[config.mk]
export PLATFORM = asap7
export DESIGN_NAME = push_button_debouncer
export DESIGN_NICKNAME = d
export VERILOG_FILES = /design/src/rtl/push_button_debouncer.sv
export SDC_FILE = /design/constraint.sdc
export NUM_CORES = 1
export LEC_CHECK = 0
export BUFFER_PORTS_ARGS = -buffer_cell BUFx2_ASAP7_75t_R
export CAP_MARGIN = 20
export CORE_MARGIN = 1
export CORE_UTILIZATION = 52
export CORNER = BC
export DETAILED_ROUTE_END_ITERATION = 12
export PLACE_DENSITY = 0.73
export SLEW_MARGIN = 30
export SYNTH_ARGS = -nofsm -noshare
export SYNTH_HDL_FRONTEND = slang
export SYNTH_SLANG_ARGS = --single-unit
[constraint.sdc]
# times in ps, capacitances in fF
create_clock -name clk -period 400 [get_ports clk]
set_input_delay 60 -clock clk [delete_from_list [all_inputs] [get_ports clk]]
set_output_delay 60 -clock clk [all_outputs]
set_load 10 [all_outputs]
[src/rtl/push_button_debouncer.sv]
// Multi-channel push-button debouncer: per-channel synchronizer, four-state debounce FSM,
// registered level/rise/fall/toggle outputs and a two-flop synchronized reset release.
module push_button_debouncer #(
  parameter int CHANNELS        = 2,
  parameter int SYNC_STAGES     = 2,
  parameter int DEBOUNCE_CYCLES = 16
) (
  input  logic                clk,
  input  logic                rst_n,
  input  logic [CHANNELS-1:0] btn_raw,
  output logic [CHANNELS-1:0] btn_level,
  output logic [CHANNELS-1:0] btn_rise,
  output logic [CHANNELS-1:0] btn_fall,
  output logic [CHANNELS-1:0] btn_toggle
);

  localparam int CW = $clog2(DEBOUNCE_CYCLES + 1);
  localparam logic [CW-1:0] CNT_ONE  = CW'(1);
  localparam logic [CW-1:0] CNT_MAX  = CW'(DEBOUNCE_CYCLES);
  localparam logic [CW-1:0] CNT_LAST = CW'(DEBOUNCE_CYCLES - 2);
  localparam bit SINGLE_SAMPLE = (DEBOUNCE_CYCLES <= 2);

  typedef enum logic [1:0] {
    IDLE_LOW   = 2'd0,
    CHECK_HIGH = 2'd1,
    IDLE_HIGH  = 2'd2,
    CHECK_LOW  = 2'd3
  } state_t;

  logic [1:0] rst_pipe;
  logic       run;

  // Assertion is immediate; release ripples through two flops so every channel starts together.
  always_ff @(posedge clk or negedge rst_n) begin
    if (!rst_n) begin
      rst_pipe <= 2'b00;
    end else begin
      rst_pipe <= {rst_pipe[0], 1'b1};
    end
  end

  assign run = rst_pipe[1];

  for (genvar i = 0; i < CHANNELS; i++) begin : g_ch
    logic [SYNC_STAGES-1:0] sync_ff;
    logic                   sync_i;
    state_t                 state_q;
    state_t                 state_d;
    logic [CW-1:0]          cnt_q;
    logic [CW-1:0]          cnt_d;
    logic                   accept_rise;
    logic                   accept_fall;
    logic                   level_q;
    logic                   level_d;
    logic                   rise_q;
    logic                   rise_d;
    logic                   fall_q;
    logic                   fall_d;
    logic                   toggle_q;
    logic                   toggle_d;

    always_ff @(posedge clk or negedge rst_n) begin
      if (!rst_n) begin
        sync_ff <= '0;
      end else if (!run) begin
        sync_ff <= '0;
      end else begin
        sync_ff <= {sync_ff[SYNC_STAGES-2:0], btn_raw[i]};
      end
    end

    assign sync_i = sync_ff[SYNC_STAGES-1];

    always_ff @(posedge clk or negedge rst_n) begin
      if (!rst_n) begin
        state_q <= IDLE_LOW;
        cnt_q   <= '0;
      end else if (!run) begin
        state_q <= IDLE_LOW;
        cnt_q   <= '0;
      end else begin
        state_q <= state_d;
        cnt_q   <= cnt_d;
      end
    end

    // The sample that leaves an IDLE state counts as the first stable cycle of the candidate level.
    always_comb begin
      state_d     = state_q;
      cnt_d       = cnt_q;
      accept_rise = 1'b0;
      accept_fall = 1'b0;
      case (state_q)
        IDLE_LOW: begin
          if (sync_i) begin
            if (SINGLE_SAMPLE) begin
              accept_rise = 1'b1;
              state_d     = IDLE_HIGH;
              cnt_d       = '0;
            end else begin
              state_d = CHECK_HIGH;
              cnt_d   = CNT_ONE;
            end
          end
        end
        CHECK_HIGH: begin
          if (!sync_i) begin
            state_d = IDLE_LOW;
            cnt_d   = '0;
          end else if (cnt_q >= CNT_LAST) begin
            accept_rise = 1'b1;
            state_d     = IDLE_HIGH;
            cnt_d       = '0;
          end else if (cnt_q < CNT_MAX) begin
            cnt_d = cnt_q + CNT_ONE;
          end
        end
        IDLE_HIGH: begin
          if (!sync_i) begin
            if (SINGLE_SAMPLE) begin
              accept_fall = 1'b1;
              state_d     = IDLE_LOW;
              cnt_d       = '0;
            end else begin
              state_d = CHECK_LOW;
              cnt_d   = CNT_ONE;
            end
          end
        end
        CHECK_LOW: begin
          if (sync_i) begin
            state_d = IDLE_HIGH;
            cnt_d   = '0;
          end else if (cnt_q >= CNT_LAST) begin
            accept_fall = 1'b1;
            state_d     = IDLE_LOW;
            cnt_d       = '0;
          end else if (cnt_q < CNT_MAX) begin
            cnt_d = cnt_q + CNT_ONE;
          end
        end
        default: begin
          state_d = IDLE_LOW;
          cnt_d   = '0;
        end
      endcase
    end

    always_comb begin
      level_d  = level_q;
      rise_d   = 1'b0;
      fall_d   = 1'b0;
      toggle_d = toggle_q;
      if (accept_rise) begin
        level_d  = 1'b1;
        rise_d   = 1'b1;
        toggle_d = ~toggle_q;
      end
      if (accept_fall) begin
        level_d = 1'b0;
        fall_d  = 1'b1;
      end
    end

    always_ff @(posedge clk or negedge rst_n) begin
      if (!rst_n) begin
        level_q  <= 1'b0;
        rise_q   <= 1'b0;
        fall_q   <= 1'b0;
        toggle_q <= 1'b0;
      end else if (!run) begin
        level_q  <= 1'b0;
        rise_q   <= 1'b0;
        fall_q   <= 1'b0;
        toggle_q <= 1'b0;
      end else begin
        level_q  <= level_d;
        rise_q   <= rise_d;
        fall_q   <= fall_d;
        toggle_q <= toggle_d;
      end
    end

    assign btn_level[i]  = level_q;
    assign btn_rise[i]   = rise_q;
    assign btn_fall[i]   = fall_q;
    assign btn_toggle[i] = toggle_q;
  end

endmodule

# Yosys cells after proc, flatten, opt, wreduce, memory -nomap -nowiden
# Index checks and enable logic that the tools add are counted.
# W data, S select, Z words.
# totals
output_inout_bits,8
wordCells,109
reg_bits,28
inputBits,4
# classes
n_lt_le_gt_ge,4
muxes,62
n_bitwise,2
n_eq_ne,18
add_sub_neg,2
reduce_logical,6
# ops
cell,n
$mux W5,14
$pmux W5 S4,2
$mux W2,16
$mux W1,28
$ne A4 B4 Y1 const B,4
$pmux W2 S4,2
$ne A3 B3 Y1 const B,4
$add A5 B1 Y5 const B,2
$ge A5 B4 Y1 const B,2
$lt A5 B5 Y1 const B,2
$eq A2 B2 Y1 const B,4
$reduce_and A4 Y1,2
$ne A3 B1 Y1 const B,2
$eq A2 B1 Y1 const B,2
$logic_not A2 Y1,2
$ne A2 B1 Y1 const B,2
$reduce_and A2 Y1,2
$not A1 Y1,2

# Logic depth before layout (Yosys ltp)
# Gate-level depths: netlist (run 1).
# depth
depth_word,7
ltp_mapped,5
mapped_depth_nobuf,4

# Worst setup path before layout (run 1)
# OpenSTA, ideal clock, no wires.
# synth_path
kind,reg-to-reg
start,reg g_ch[0].sync_ff[1]
end,reg g_ch[0].cnt_q[2]
setup_ps,14.6
period_less_slack_ps,165.3
required_ps,385.4
stages_incl_launch_ff,5
setup_slack_ps,234.7
arrival_ps,150.7
path_cell_list,DFFASRHQNx1 > XOR2x2 > AND4x1 > AND4x1 > AO21x2
# synth_via
elab_chain_len,3
word_cells_on_any_way,7
cone_classes,eq/ne: 2; mux: 4; reduce/logical: 1
# synth_rtl
item,line_no,text
from (decl),45,logic [SYNC_STAGES-1:0] sync_ff;
from (signal assigned),68,"sync_ff <= {sync_ff[SYNC_STAGES-2:0], btn_raw[i]};"
"$mux W5, on equally long branches","131, 107",
$pmux W5 S4,93,case (state_q)
$mux W5,78,end else if (!run) begin
to (signal assigned),83,cnt_q <= cnt_d;
to (decl),49,logic [CW-1:0] cnt_q;
# Several ways; a longest one is shown, not always the timed one.
# A chain may end at the register's enable or synchronous reset.

# Final worst setup path (run 1)
# layout_path
start,reg rst_pipe[1]
end,reg g_ch[0].cnt_q[2]
# layout_via
elab_chain_len,2
word_cells_on_any_way,4
cone_classes,eq/ne: 2; mux: 1; reduce/logical: 1
# layout_rtl
item,line_no,text
from (decl),30,logic [1:0] rst_pipe;
from (signal assigned),38,"rst_pipe <= {rst_pipe[0], 1'b1};"
$ne A3 B3 Y1 (no source line),-,
$reduce_and A2 Y1 (no source line),-,
# Several ways; a longest one is shown, not always the timed one.

==> impl_results.md, run 1 <==
* Status: finished, final reports clean
* Switching part of the total at around 34%
* Max-cap viol count at 0
* NumNets Final at approximately 160
* NetSw at 0.0000377 W
* Sequential Power Share at between 50% and 60%
* Lkg Pwr at about 8.6 nW
* Total die area at between 60 and 70 sq um
* Dpl hpwl at about 180 microns
* Critical path capture point type: register
* Worst skew pair latency at 37 ps
* Vias in the first global route at roughly 1000
* Buffers on Ports at 11
* Pre-CTS setup slack at roughly 180 ps
* Initial DRC count at 29
* Register area share after synthesis at 54.5%
* Final Cell Area at ~21 sq um
* WL/cell at around 1.3 microns
* First-pass GRT wire length at between 400 and 500 microns
* Highest-delay cell along the critical path: DFFASRHQNx1
* Routed Antenna Nets at 0
* Placed cell area at around 21 sq um
* Commonest non-fill, non-tap cell in the layout: TIEHIx1
* Sum of negative setup slack at 0 ps
* Startpoint types: register
* RSZ-0062 raised after global routing: no
* CORE AREA at about 33 sq um
* Via count at approximately 1100
* GRT Util Overall at roughly 5.4%
* Tmin final at approximately 220 ps
* Vias/cell at between 5 and 6
* Area grow syn2layout at 14.7%
* Initial DRT Pass Iterations at 3
* Slew margin rel. at 70.5%
* Worst-path cell chain: INVx1 > AND4x1 > AND4x1 > AO21x2
* Number of inserted diodes at 0
* Placer congestion estimate at 0.482
* Period utilisation layout at 56.1%
* Rows at 21
* Layout cell share with drive strength beyond 1 at between 20% and 30%
* Crit path max fanout at 12
* Crit path DAT at between 200 and 250 ps
* CP most frequent cell: AND4x1
* Hold Fails Final Rpt at 0
* WP data required at around 420 ps
* Boundary Pins at 12
* Worst reg2reg path depth at 4
* Comb pwr share at about a tenth
* Distinct cells, synth at 25
* Clock Sinks at 26
* GR Overflow Total at 0
* Root Buffer: BUFx2
* Worst-Margin Slew at roughly 94 ps
* Netlist Area Pre-Place at 18.1 sq um
* Pwr dens at about 5300 nW/um^2
* Peak Freq at around 4500 MHz
* Clk slew on worst S/H paths at 30 ps
* Setup Skew at roughly 3.4 ps
* Post-Synthesis Cells at between 100 and 150
* Die Y at 7.90 microns
* CTS max path bufs at 2
* CTS tree: done
* Total internal power at just over 0.00007 W
* Hold path depth at 2
* Largest net degree at the start of global routing at 27
* Final WS setup at between 150 and 200 ps
* Worst vdd ir at ~2700 uV
* Routed WL at between 200 and 250 microns
* HP Class: in -> reg
* Die Wd at between 7 and 8 microns
* CTS H-Tree Depth at 1
* Critical path class: reg -> reg
* Most frequent cells in the layout: TIEHIx1, DFFASRHQNx1, INVx1
* Synthesized flop and latch total at 26
* Total CTS buffers at 3
* CP peak stage delay at roughly 85 ps
* Postcts setup bufs at 0
* Max Slew Vio Count at 0
* Hold-fix buffer count after cts at 0
* Final setup fails at 0
* Drt drc at 0
* Resized Gates After CTS at 0
* Synth Warn # at 1
* Clock group share of total power at 34.4%
* Starting Density at between 50% and 60%
* Mean post-synth cell area at roughly 0.15 sq um
## cell families (layout without fill, tap and decap cells)
| family | count (synthesis) | in the layout | synth area share (%) |
|---|---|---|---|
| AOI/OAI and AO/OA | 21 | 21 | 11.5 |
| xor gates and xnor gates | 4 | 4 | 3.71 |
| buffers and inverters | 34 | 38 | 9.84 |
| DFF | 26 | 26 | 54.5 |
| other | 1 | 27 | 0.242 |
| and+or+nand+nor | 37 | 37 | 20.2 |
## Yosys cell counts
library cell,count,area (sq um)
OR3x1,5,0.437
OR4x2,1,0.117
OR2x4,1,0.117
AND2x2,4,0.350
XOR2x1,1,0.175
AND4x1,4,0.408
NOR2x2,1,0.146
OR3x4,1,0.131
AO21x1,12,1.05
TIEHIx1,1,0.0437
NOR2x1,9,0.787
OR4x1,2,0.204
DFFASRHQNx1,26,9.86
OA211x2,5,0.583
AOI21x1,3,0.350
INVx1,24,1.05
AND3x1,4,0.350
BUFx2,10,0.729
OR2x2,2,0.175
NOR3x1,2,0.321
XOR2x2,1,0.160
XNOR2x2,1,0.160
XNOR2x1,1,0.175
AO21x2,1,0.102
OR3x2,1,0.102
## layer usage
metal	up-vias	wire length, microns	global-route usage, %
M5	0	7	2.00
M6	0	0	0
M2	600	88	10.9
M7	-	0	0
M3	43	132	11.8
M4	11	16	1.58
M1	416	-	-
## worst paths after layout
| path | start | to | slack, ps |
|---|---|---|---|
| max | rst_pipe[1] | g_ch[0].cnt_q[2] | 176 |
| min | btn_raw[1] | g_ch[1].sync_ff[0] | 31 |
| max reg2reg | rst_pipe[1] | g_ch[0].cnt_q[2] | 176 |
| min reg2reg | rst_pipe[0] | rst_pipe[1] | 33 |
| max in group asynchronous | rst_n | g_ch[0].level_q | 350 |
| min in group asynchronous | rst_n | g_ch[0].cnt_q[1] | 32 |
## power by group through the flow
stage	clock network, W	registers, W	logic [W]
after global routing	0.0000412	0.0000614	0.0000118
after detailed placement	0	0.0000632	0.0000111
after CTS	0.0000390	0.0000613	0.0000111
after global placement	0	0.0000631	0.0000109
final	0.0000380	0.0000613	0.0000111
after floorplan	0	0.0000622	0.00000924
## worst max-delay path, delay by kind of cell (launching register included)
| kind | cells | cell delay (ps) |
|---|---|---|
| buffers and inverters | 1 | 48 |
| AOI/OAI and AO/OA | 1 | 12 |
| and+or+nand+nor | 2 | 65 |
| DFF | 1 | 85 |
## cell type report
cell class,count,area (sq um)
Fill cell,186,12.3
Multi-Input combinational cell,62,6.40
Clock buffer,3,0.219
Sequential cell,26,9.86
Tie cell,27,1.18
Tap cell,42,1.22
Inverter,24,1.05
Timing Repair Buffer,11,0.802
## per-stage QoR
| stage | util (%) | hold WS, ps | std cells | power, W |
|---|---|---|---|---|
| after floorplan | - | 30.8 | 149 | 0.0000714 |
| after global placement | 62.0 | 31.9 | 192 | 0.0000741 |
| after detailed placement | 62.0 | 32.1 | 192 | 0.0000743 |
| after CTS | 62.7 | 30.9 | 195 | 0.000111 |
| after global routing | 62.7 | 29.3 | 195 | 0.000114 |
| final | 62.7 | 30.9 | 195 | 0.000110 |
## registers in the layout (all words and copies together), names as in the netlist
signal and cells:
g_ch.fall_q 2, g_ch.state_q 4, g_ch.cnt_q 8, g_ch.sync_ff 4, g_ch.level_q 2, rst_pipe 2
g_ch.rise_q 2, g_ch.toggle_q 2
No activity file was read; power rests on OpenSTA's default activity.
==> inputs of run 2 (changes only) <==
--- a/config.mk
+++ b/config.mk
@@ -5,13 +5,14 @@
 export SDC_FILE = /design/constraint.sdc
 export NUM_CORES = 1
 export LEC_CHECK = 0
+export ABC_AREA = 1
 export BUFFER_PORTS_ARGS = -buffer_cell BUFx2_ASAP7_75t_R
 export CAP_MARGIN = 20
 export CORE_MARGIN = 1
 export CORE_UTILIZATION = 52
 export CORNER = BC
 export DETAILED_ROUTE_END_ITERATION = 12
-export PLACE_DENSITY = 0.73
+export PLACE_DENSITY = 0.75
 export SLEW_MARGIN = 30
 export SYNTH_ARGS = -nofsm -noshare
 export SYNTH_HDL_FRONTEND = slang
==> constraint.sdc (replaced) <==
# times in ps, capacitances in fF
create_clock -name clk -period 192 [get_ports clk]
set_input_delay 28.8 -clock clk [delete_from_list [all_inputs] [get_ports clk]]
set_output_delay 28.8 -clock clk [all_outputs]
set_load 10 [all_outputs]
==> run 2 against run 1 <==
Net effect: hold slack worse by 20 ps; total power rose to 2.8 times the previous value; synthesized area grew 19%; critical endpoint is now g_ch[1].state_q[1]; largest cell class unchanged.
==> impl_results.md, run 2 <==
* Worst-Margin Slew at between 80 and 90 ps
* Ys async rst share at 100%
* Hold Fails Final Rpt at 0
* Vias/cell at 5.22
* Boundary Pins at 12
* Sum of negative setup slack at 0 ps
* First-pass GRT wire length at between 400 and 500 microns
* WL/cell at 1.19 microns
* Drt drc at 0
* NumNets Final at between 150 and 200
* Dpl hpwl at between 200 and 250 microns
* Post-synthesis simple-gate area fraction at roughly 25%
* Area grow syn2layout at 15.0%
* Main area contributors after synthesis: DFFASRHQNx1, NAND2x1, NOR2x1
* Root Buffer: BUFx2
* Status: finished, final reports clean
* Initial DRT Pass Iterations at 2
* Fin util at 62.6%
* Synthesized flop and latch total at 26
* CTS max path bufs at 2
* Mean post-synth cell area at 0.149 sq um
* Worst R2R Start: rst_pipe[1]
* Period utilisation layout at around 91%
* Pwr dens at between 10000 and 15000 nW/um^2
* Startpoint types: register
* Top flop regs: g_ch.cnt_q: 8 flops, g_ch.state_q: 4 flops, g_ch.sync_ff: 4 flops
* Wl on M2 at just under 100 microns
* Synth cell count leaders: DFFASRHQNx1, INVx1, NAND2x1
* Lkg Pwr at approximately 11 nW
* Post-synthesis adder-cell area fraction at 0%
* Worst-path cell chain: NOR2x1 > INVx2 > NOR2x2 > AOI21x1 > NAND2x1 > NAND2x1
* Layout Cells excl Fill at roughly 230
* Placer congestion estimate at between 0.4 and 0.5
* Total CTS buffers at 3
* CORE AREA at 39.6 sq um
* CP most frequent cell: NAND2x1
* Netlist Area Pre-Place at 21.5 sq um
* Register area share after synthesis at 45.8%
* R2R Setup Slk at 17 ps
* Clock Sinks at 26
* Most frequent cells in the layout: TIEHIx1, DFFASRHQNx1, INVx1
* Worst vdd ir at about 4800 uV
* M4 WL at between 20 and 30 microns
* Post-synthesis xor/xnor area fraction at under 10%
* Critical path class: reg -> reg
* Resized Gates After CTS at 0
* Die Y at roughly 8.4 microns
* Synth Warn # at 1
* Crit path max fanout at 9
* Number of flip-flops in the largest register at 8
* Rows at 23
* Largest family of logic cells by synthesized area: simple AND/OR/NAND/NOR gates
* Postcts setup bufs at 0
* HP Class: in -> async
* Initial DRC count at 17
* Layout cell share with drive strength beyond 1 at a little under a third
* Number of inserted diodes at 0
* Worst reg2reg path depth at 6
* Total die area at approximately 71 sq um
* Peak Freq at roughly 5700 MHz
* CTS tree: done
* CP peak stage delay at between 70 and 80 ps
* Setup Skew at slightly above 3 ps
* Via count at roughly 1200
* Post-synthesis compound-gate area fraction at a little over an eighth
* Vias in the first global route at 1142
* GR Overflow Total at 0
* Crit path DAT at 201 ps
* Most common cell in the synthesized netlist: DFFASRHQNx1
* Routed WL at 271 microns
* Starting Density at 54.4%
* Slew margin rel. at approximately 74%
* Post-Synthesis Cells at 145
* Worst skew pair latency at between 30 and 40 ps
* Fin Hold WS at between 10 and 15 ps
* RSZ-0062 raised after global routing: no
* Commonest non-fill, non-tap cell in the layout: TIEHIx1
* R2R Path End: g_ch[1].state_q[1]
* WP data required at 218 ps
* Highest-delay cell along the critical path: DFFASRHQNx1
* Placed cell count at between 200 and 250
* Area leader, netlist: DFFASRHQNx1
* Synth top area share at about 46%
* Critical path capture point type: register
* Clk slew on worst S/H paths at a little over 30 ps
* Max-cap viol count at 0
* Tmin final at 175 ps
* M3 routed WL at around 140 microns
* CTS H-Tree Depth at 1
* Distinct cells, synth at 24
* GRT Util Overall at under 10%
* Largest net degree at the start of global routing at 27
* Reg with most FFs: g_ch.cnt_q
* Buffers on Ports at 11
* Max Slew Vio Count at 0
* Ys flop type: DFFASRHQNx1
* Die Wd at 8.44 microns
* Final setup fails at 0
* Routed Antenna Nets at 0
==> run 2: how the worst max path moves through the flow <==
| stage | from | endpoint | slack (ps) | cells after the start |
|---|---|---|---|---|
| after global routing | rst_pipe[1] | g_ch[1].state_q[1] | 10 | 6 |
| final | rst_pipe[1] | g_ch[1].state_q[1] | 17 | 6 |
| after CTS | rst_pipe[1] | g_ch[1].state_q[1] | 17 | 6 |
| after floorplan | rst_pipe[1] | g_ch[0].state_q[1] | 43 | 7 |
| after detailed placement | rst_pipe[1] | g_ch[1].state_q[1] | 20 | 6 |
| after global placement | rst_pipe[1] | g_ch[1].state_q[1] | 23 | 6 |
==> run 2: repair_timing <==
item | in CTS | in global routing
endpoints found under the hold margin | 6 | 0
hold buffers | 3 | 0
setup endpoints to repair | 0 | 0
==> run 2: cell families after synthesis <==
kind of cell	after synthesis
xor gates and xnor gates	8
other	1
buffers and inverters	34
and+or+nand+nor	50
AOI/OAI and AO/OA	26
DFF	26
==> run 2: worst max-delay path: cells and delay by family (launching register included) <==
kind | cells | cell delay, ps
flops | 1 | 77
simple gates | 4 | 59
buf+inv | 1 | 17
compound gates | 1 | 11
==> run 2: layout make-up <==
type	count	area, sq um
Clock buffer	4	0.394
Timing Repair Buffer	16	1.20
Tap cell	46	1.34
Fill cell	197	14.8
Inverter	25	1.18
Tie cell	27	1.18
Sequential cell	26	9.86
Multi-Input combinational cell	84	9.61
==> run 2: stage by stage <==
stage / power, W / cell area (sq um) / setup WS, ps
after global routing: 0.000315 / 24.8 / 9.83
final: 0.000304 / 24.8 / 16.9
after floorplan: 0.000194 / 22.7 / 43.4
after CTS: 0.000306 / 24.8 / 16.9
after global placement: 0.000202 / 24.1 / 23.0
after detailed placement: 0.000202 / 24.1 / 20.2
==> run 2: power breakdown <==
part	total (W)	switching [W]	internal [W]
sequential	0.000139	0.00000953	0.000130
clock	0.000104	0.0000595	0.0000449
combinational	0.0000603	0.0000391	0.0000212
total	0.000304	0.000108	0.000196
==> run 2: routing by layer <==
layer,GRT usage [%],part of all wire (%),vias to the layer above
M7,0,0,-
M6,0,0,0
M5,2.39,2.6,0
M4,2.10,10,6
M3,10.9,50,53
M2,11.5,36,648
M1,-,-,484
==> inputs of run 3 (changes only) <==
--- a/config.mk
+++ b/config.mk
@@ -8,11 +8,14 @@
 export ABC_AREA = 1
 export BUFFER_PORTS_ARGS = -buffer_cell BUFx2_ASAP7_75t_R
 export CAP_MARGIN = 20
+export CELL_PAD_IN_SITES_DETAIL_PLACEMENT = 2
+export CELL_PAD_IN_SITES_GLOBAL_PLACEMENT = 2
 export CORE_MARGIN = 1
-export CORE_UTILIZATION = 52
+export CORE_UTILIZATION = 37
 export CORNER = BC
 export DETAILED_ROUTE_END_ITERATION = 12
-export PLACE_DENSITY = 0.75
+export MAX_ROUTING_LAYER = M5
+export PLACE_DENSITY = 0.76
 export SLEW_MARGIN = 30
 export SYNTH_ARGS = -nofsm -noshare
 export SYNTH_HDL_FRONTEND = slang
==> run 3 against run 2 <==
Net effect: total power down 7.3%; hold slack worse by 1.9 ps; critical endpoint is now g_ch[0].state_q[1]; utilization down 18 points; via count up 2.1%; routed wire length up 27%; global-route usage up 1.3 points; sequential share of layout area down 0.094 points; flip-flop and latch count unchanged; non-clock buffer count unchanged; clock-buffer cell count down 1; first-iteration DRC count up 41%; worst setup slack better by 16 ps.
==> impl_results.md, run 3 (synthesis results as in run 2) <==
* CP most frequent cell: NAND2x2
* Largest net degree at the start of global routing at 27
* Final WS setup at 33.2 ps
* Peak Freq at 6300 MHz
* Total internal power at 0.000172 W
* Resized Gates After CTS at 0
* Via count at about 1200
* Layout Cells excl Fill at 235
* Lkg Pwr at approximately 11 nW
* NetSw at around 0.00011 W
* Crit path max fanout at 5
* Highest-delay cell along the critical path: DFFASRHQNx1
* CORE AREA at 55.1 sq um
* Switching part of the total at 38.8%
* GRT Util Overall at under 10%
* Total die area at around 93 sq um
* DR top layer: M5
* Sum of negative setup slack at 0 ps
* Clk slew on worst S/H paths at about 32 ps
* Initial DRC count at 24
* CTS tree: done
* First-pass GRT wire length at slightly below 600 microns
* Worst-Margin Slew at roughly 90 ps
* Worst vdd ir at between 2000 and 3000 uV
* Critical path class: reg -> reg
* Total CTS buffers at 3
* Routed WL at ~340 microns
* Number of inserted diodes at 0
* Top flop regs: g_ch.cnt_q: 8 flops, g_ch.state_q: 4 flops, g_ch.sync_ff: 4 flops
* Commonest non-fill, non-tap cell in the layout: TIEHIx1
* Worst-path cell chain: NOR2x2 > NAND2x2 > INVx1 > OAI21x1 > NAND2x1 > NAND2x2
* Max Slew Vio Count at 0
* Clock group share of total power at 29.1%
* Final Cell Area at about 25 sq um
* Routed Antenna Nets at 0
* M4 WL at about 17 microns
* M3 routed WL at about 190 microns
* Die Y at slightly below 10 microns
* Vias in the first global route at 1279
* Worst skew pair latency at approximately 37 ps
* Worst reg2reg path depth at 6
* Most frequent cells in the layout: TIEHIx1, DFFASRHQNx1, INVx1
* GR Overflow Total at 0
* Worst R2R Start: g_ch[0].cnt_q[1]
* Tmin final at roughly 160 ps
* Max-cap viol count at 0
* Status: finished, final reports clean
* CTS H-Tree Depth at 1
* WL/cell at roughly 1.5 microns
* Pwr dens at roughly 11000 nW/um^2
* Fillcell total at 350
* Placed cell count at 229
* WP data required at roughly 220 ps
* Boundary Pins at 12
* Total power at between 0.0002 and 0.0003 W
* Slew margin rel. at between 70 and 80%
* Layout cell share with drive strength beyond 1 at between 30% and 40%
* Rows at 27
* Comb pwr share at 22.1%
* Initial DRT Pass Iterations at 2
* Drt drc at 0
* Critical path capture point type: register
* Vias/cell at just over 5
* RSZ-0062 raised after global routing: no
* R2R Path End: g_ch[0].state_q[1]
* HP Class: in -> async
* Die Wd at between 9 and 10 microns
* CTS max path bufs at 2
* Reg with most FFs: g_ch.cnt_q
* CP peak stage delay at between 60 and 70 ps
* Clock Sinks at 26
* Period utilisation layout at approximately 83%
* Crit path DAT at ~190 ps
* Dpl hpwl at between 200 and 300 microns
* Placed cell area at between 20 and 25 sq um
* Hold Fails Final Rpt at 0
* Startpoint types: register
* Root Buffer: BUFx2
* Pre-CTS setup slack at 36.9 ps
* Area grow syn2layout at 15.2%
* Worst Setup SP: g_ch[0].cnt_q[1]
* Placer congestion estimate at ~0.54
* Final setup fails at 0
* Starting Density at between 30% and 40%
* Sequential Power Share at between 40% and 50%
* Buffers on Ports at 11
* NumNets Final at between 150 and 200
* Critical Path Sink: g_ch[0].state_q[1]
* R2R Setup Slk at 33 ps
* Setup Skew at between 3 and 4 ps
* Wl on M2 at 131 microns
* Number of flip-flops in the largest register at 8
==> run 3: layout make-up <==
type	instances	area [sq um]	share of cell area, %
clock buffer	3	0.219	0.881
inverter	25	1.18	4.76
multi-input combinational	84	9.61	38.7
sequential	26	9.86	39.7
tap	54	1.57	6.35
tie	27	1.18	4.76
timing repair buffer	16	1.20	4.82
==> run 3: critical path, delay by kind of cell, from the launching register on <==
kind	cells	cell delay [ps]
AOI/OAI and AO/OA	1	13
and+or+nand+nor	4	57
buffers and inverters	1	15
DFF	1	61
==> run 3: worst min path at each step <==
stage,slack (ps),from,end
2_1_floorplan,12,rst_n,g_ch[0].cnt_q[0]
3_3_place_gp,31,rst_pipe[0],rst_pipe[1]
3_5_place_dp,32,rst_pipe[0],rst_pipe[1]
4_1_cts,11,btn_raw[1],g_ch[1].sync_ff[0]
5_1_grt,8,rst_n,g_ch[0].cnt_q[1]
6_report,9,rst_n,g_ch[0].cnt_q[1]
==> run 3: through the flow <==
step           hold slack [ps]  util, %
2_1_floorplan             11.9        -
3_3_place_gp              31.2     44.2
3_5_place_dp              32.1     44.2
4_1_cts                   10.8     45.0
5_1_grt                   7.90     45.0
6_report                  8.82     45.0
==> run 3: layer usage <==
metal,up-vias,track usage (%)
M3,36,11.2
M6,0,-
M1,483,-
M2,689,10.6
M4,8,1.50
M7,-,-
M5,0,1.84
==> run 3: timing repair <==
item / CTS / global route
setup buffers: 0 / 0
endpoints found under the hold margin: 3 / 0
hold buffers: 3 / 0
==> run 3: power groups by stage <==
stage | combinational, W | sequential, W | clock, W
final | 0.0000623 | 0.000138 | 0.0000820
after floorplan | 0.0000524 | 0.000142 | 0
after global routing | 0.0000658 | 0.000138 | 0.0000891
after detailed placement | 0.0000615 | 0.000142 | 0
after global placement | 0.0000606 | 0.000142 | 0
after CTS | 0.0000630 | 0.000138 | 0.0000845
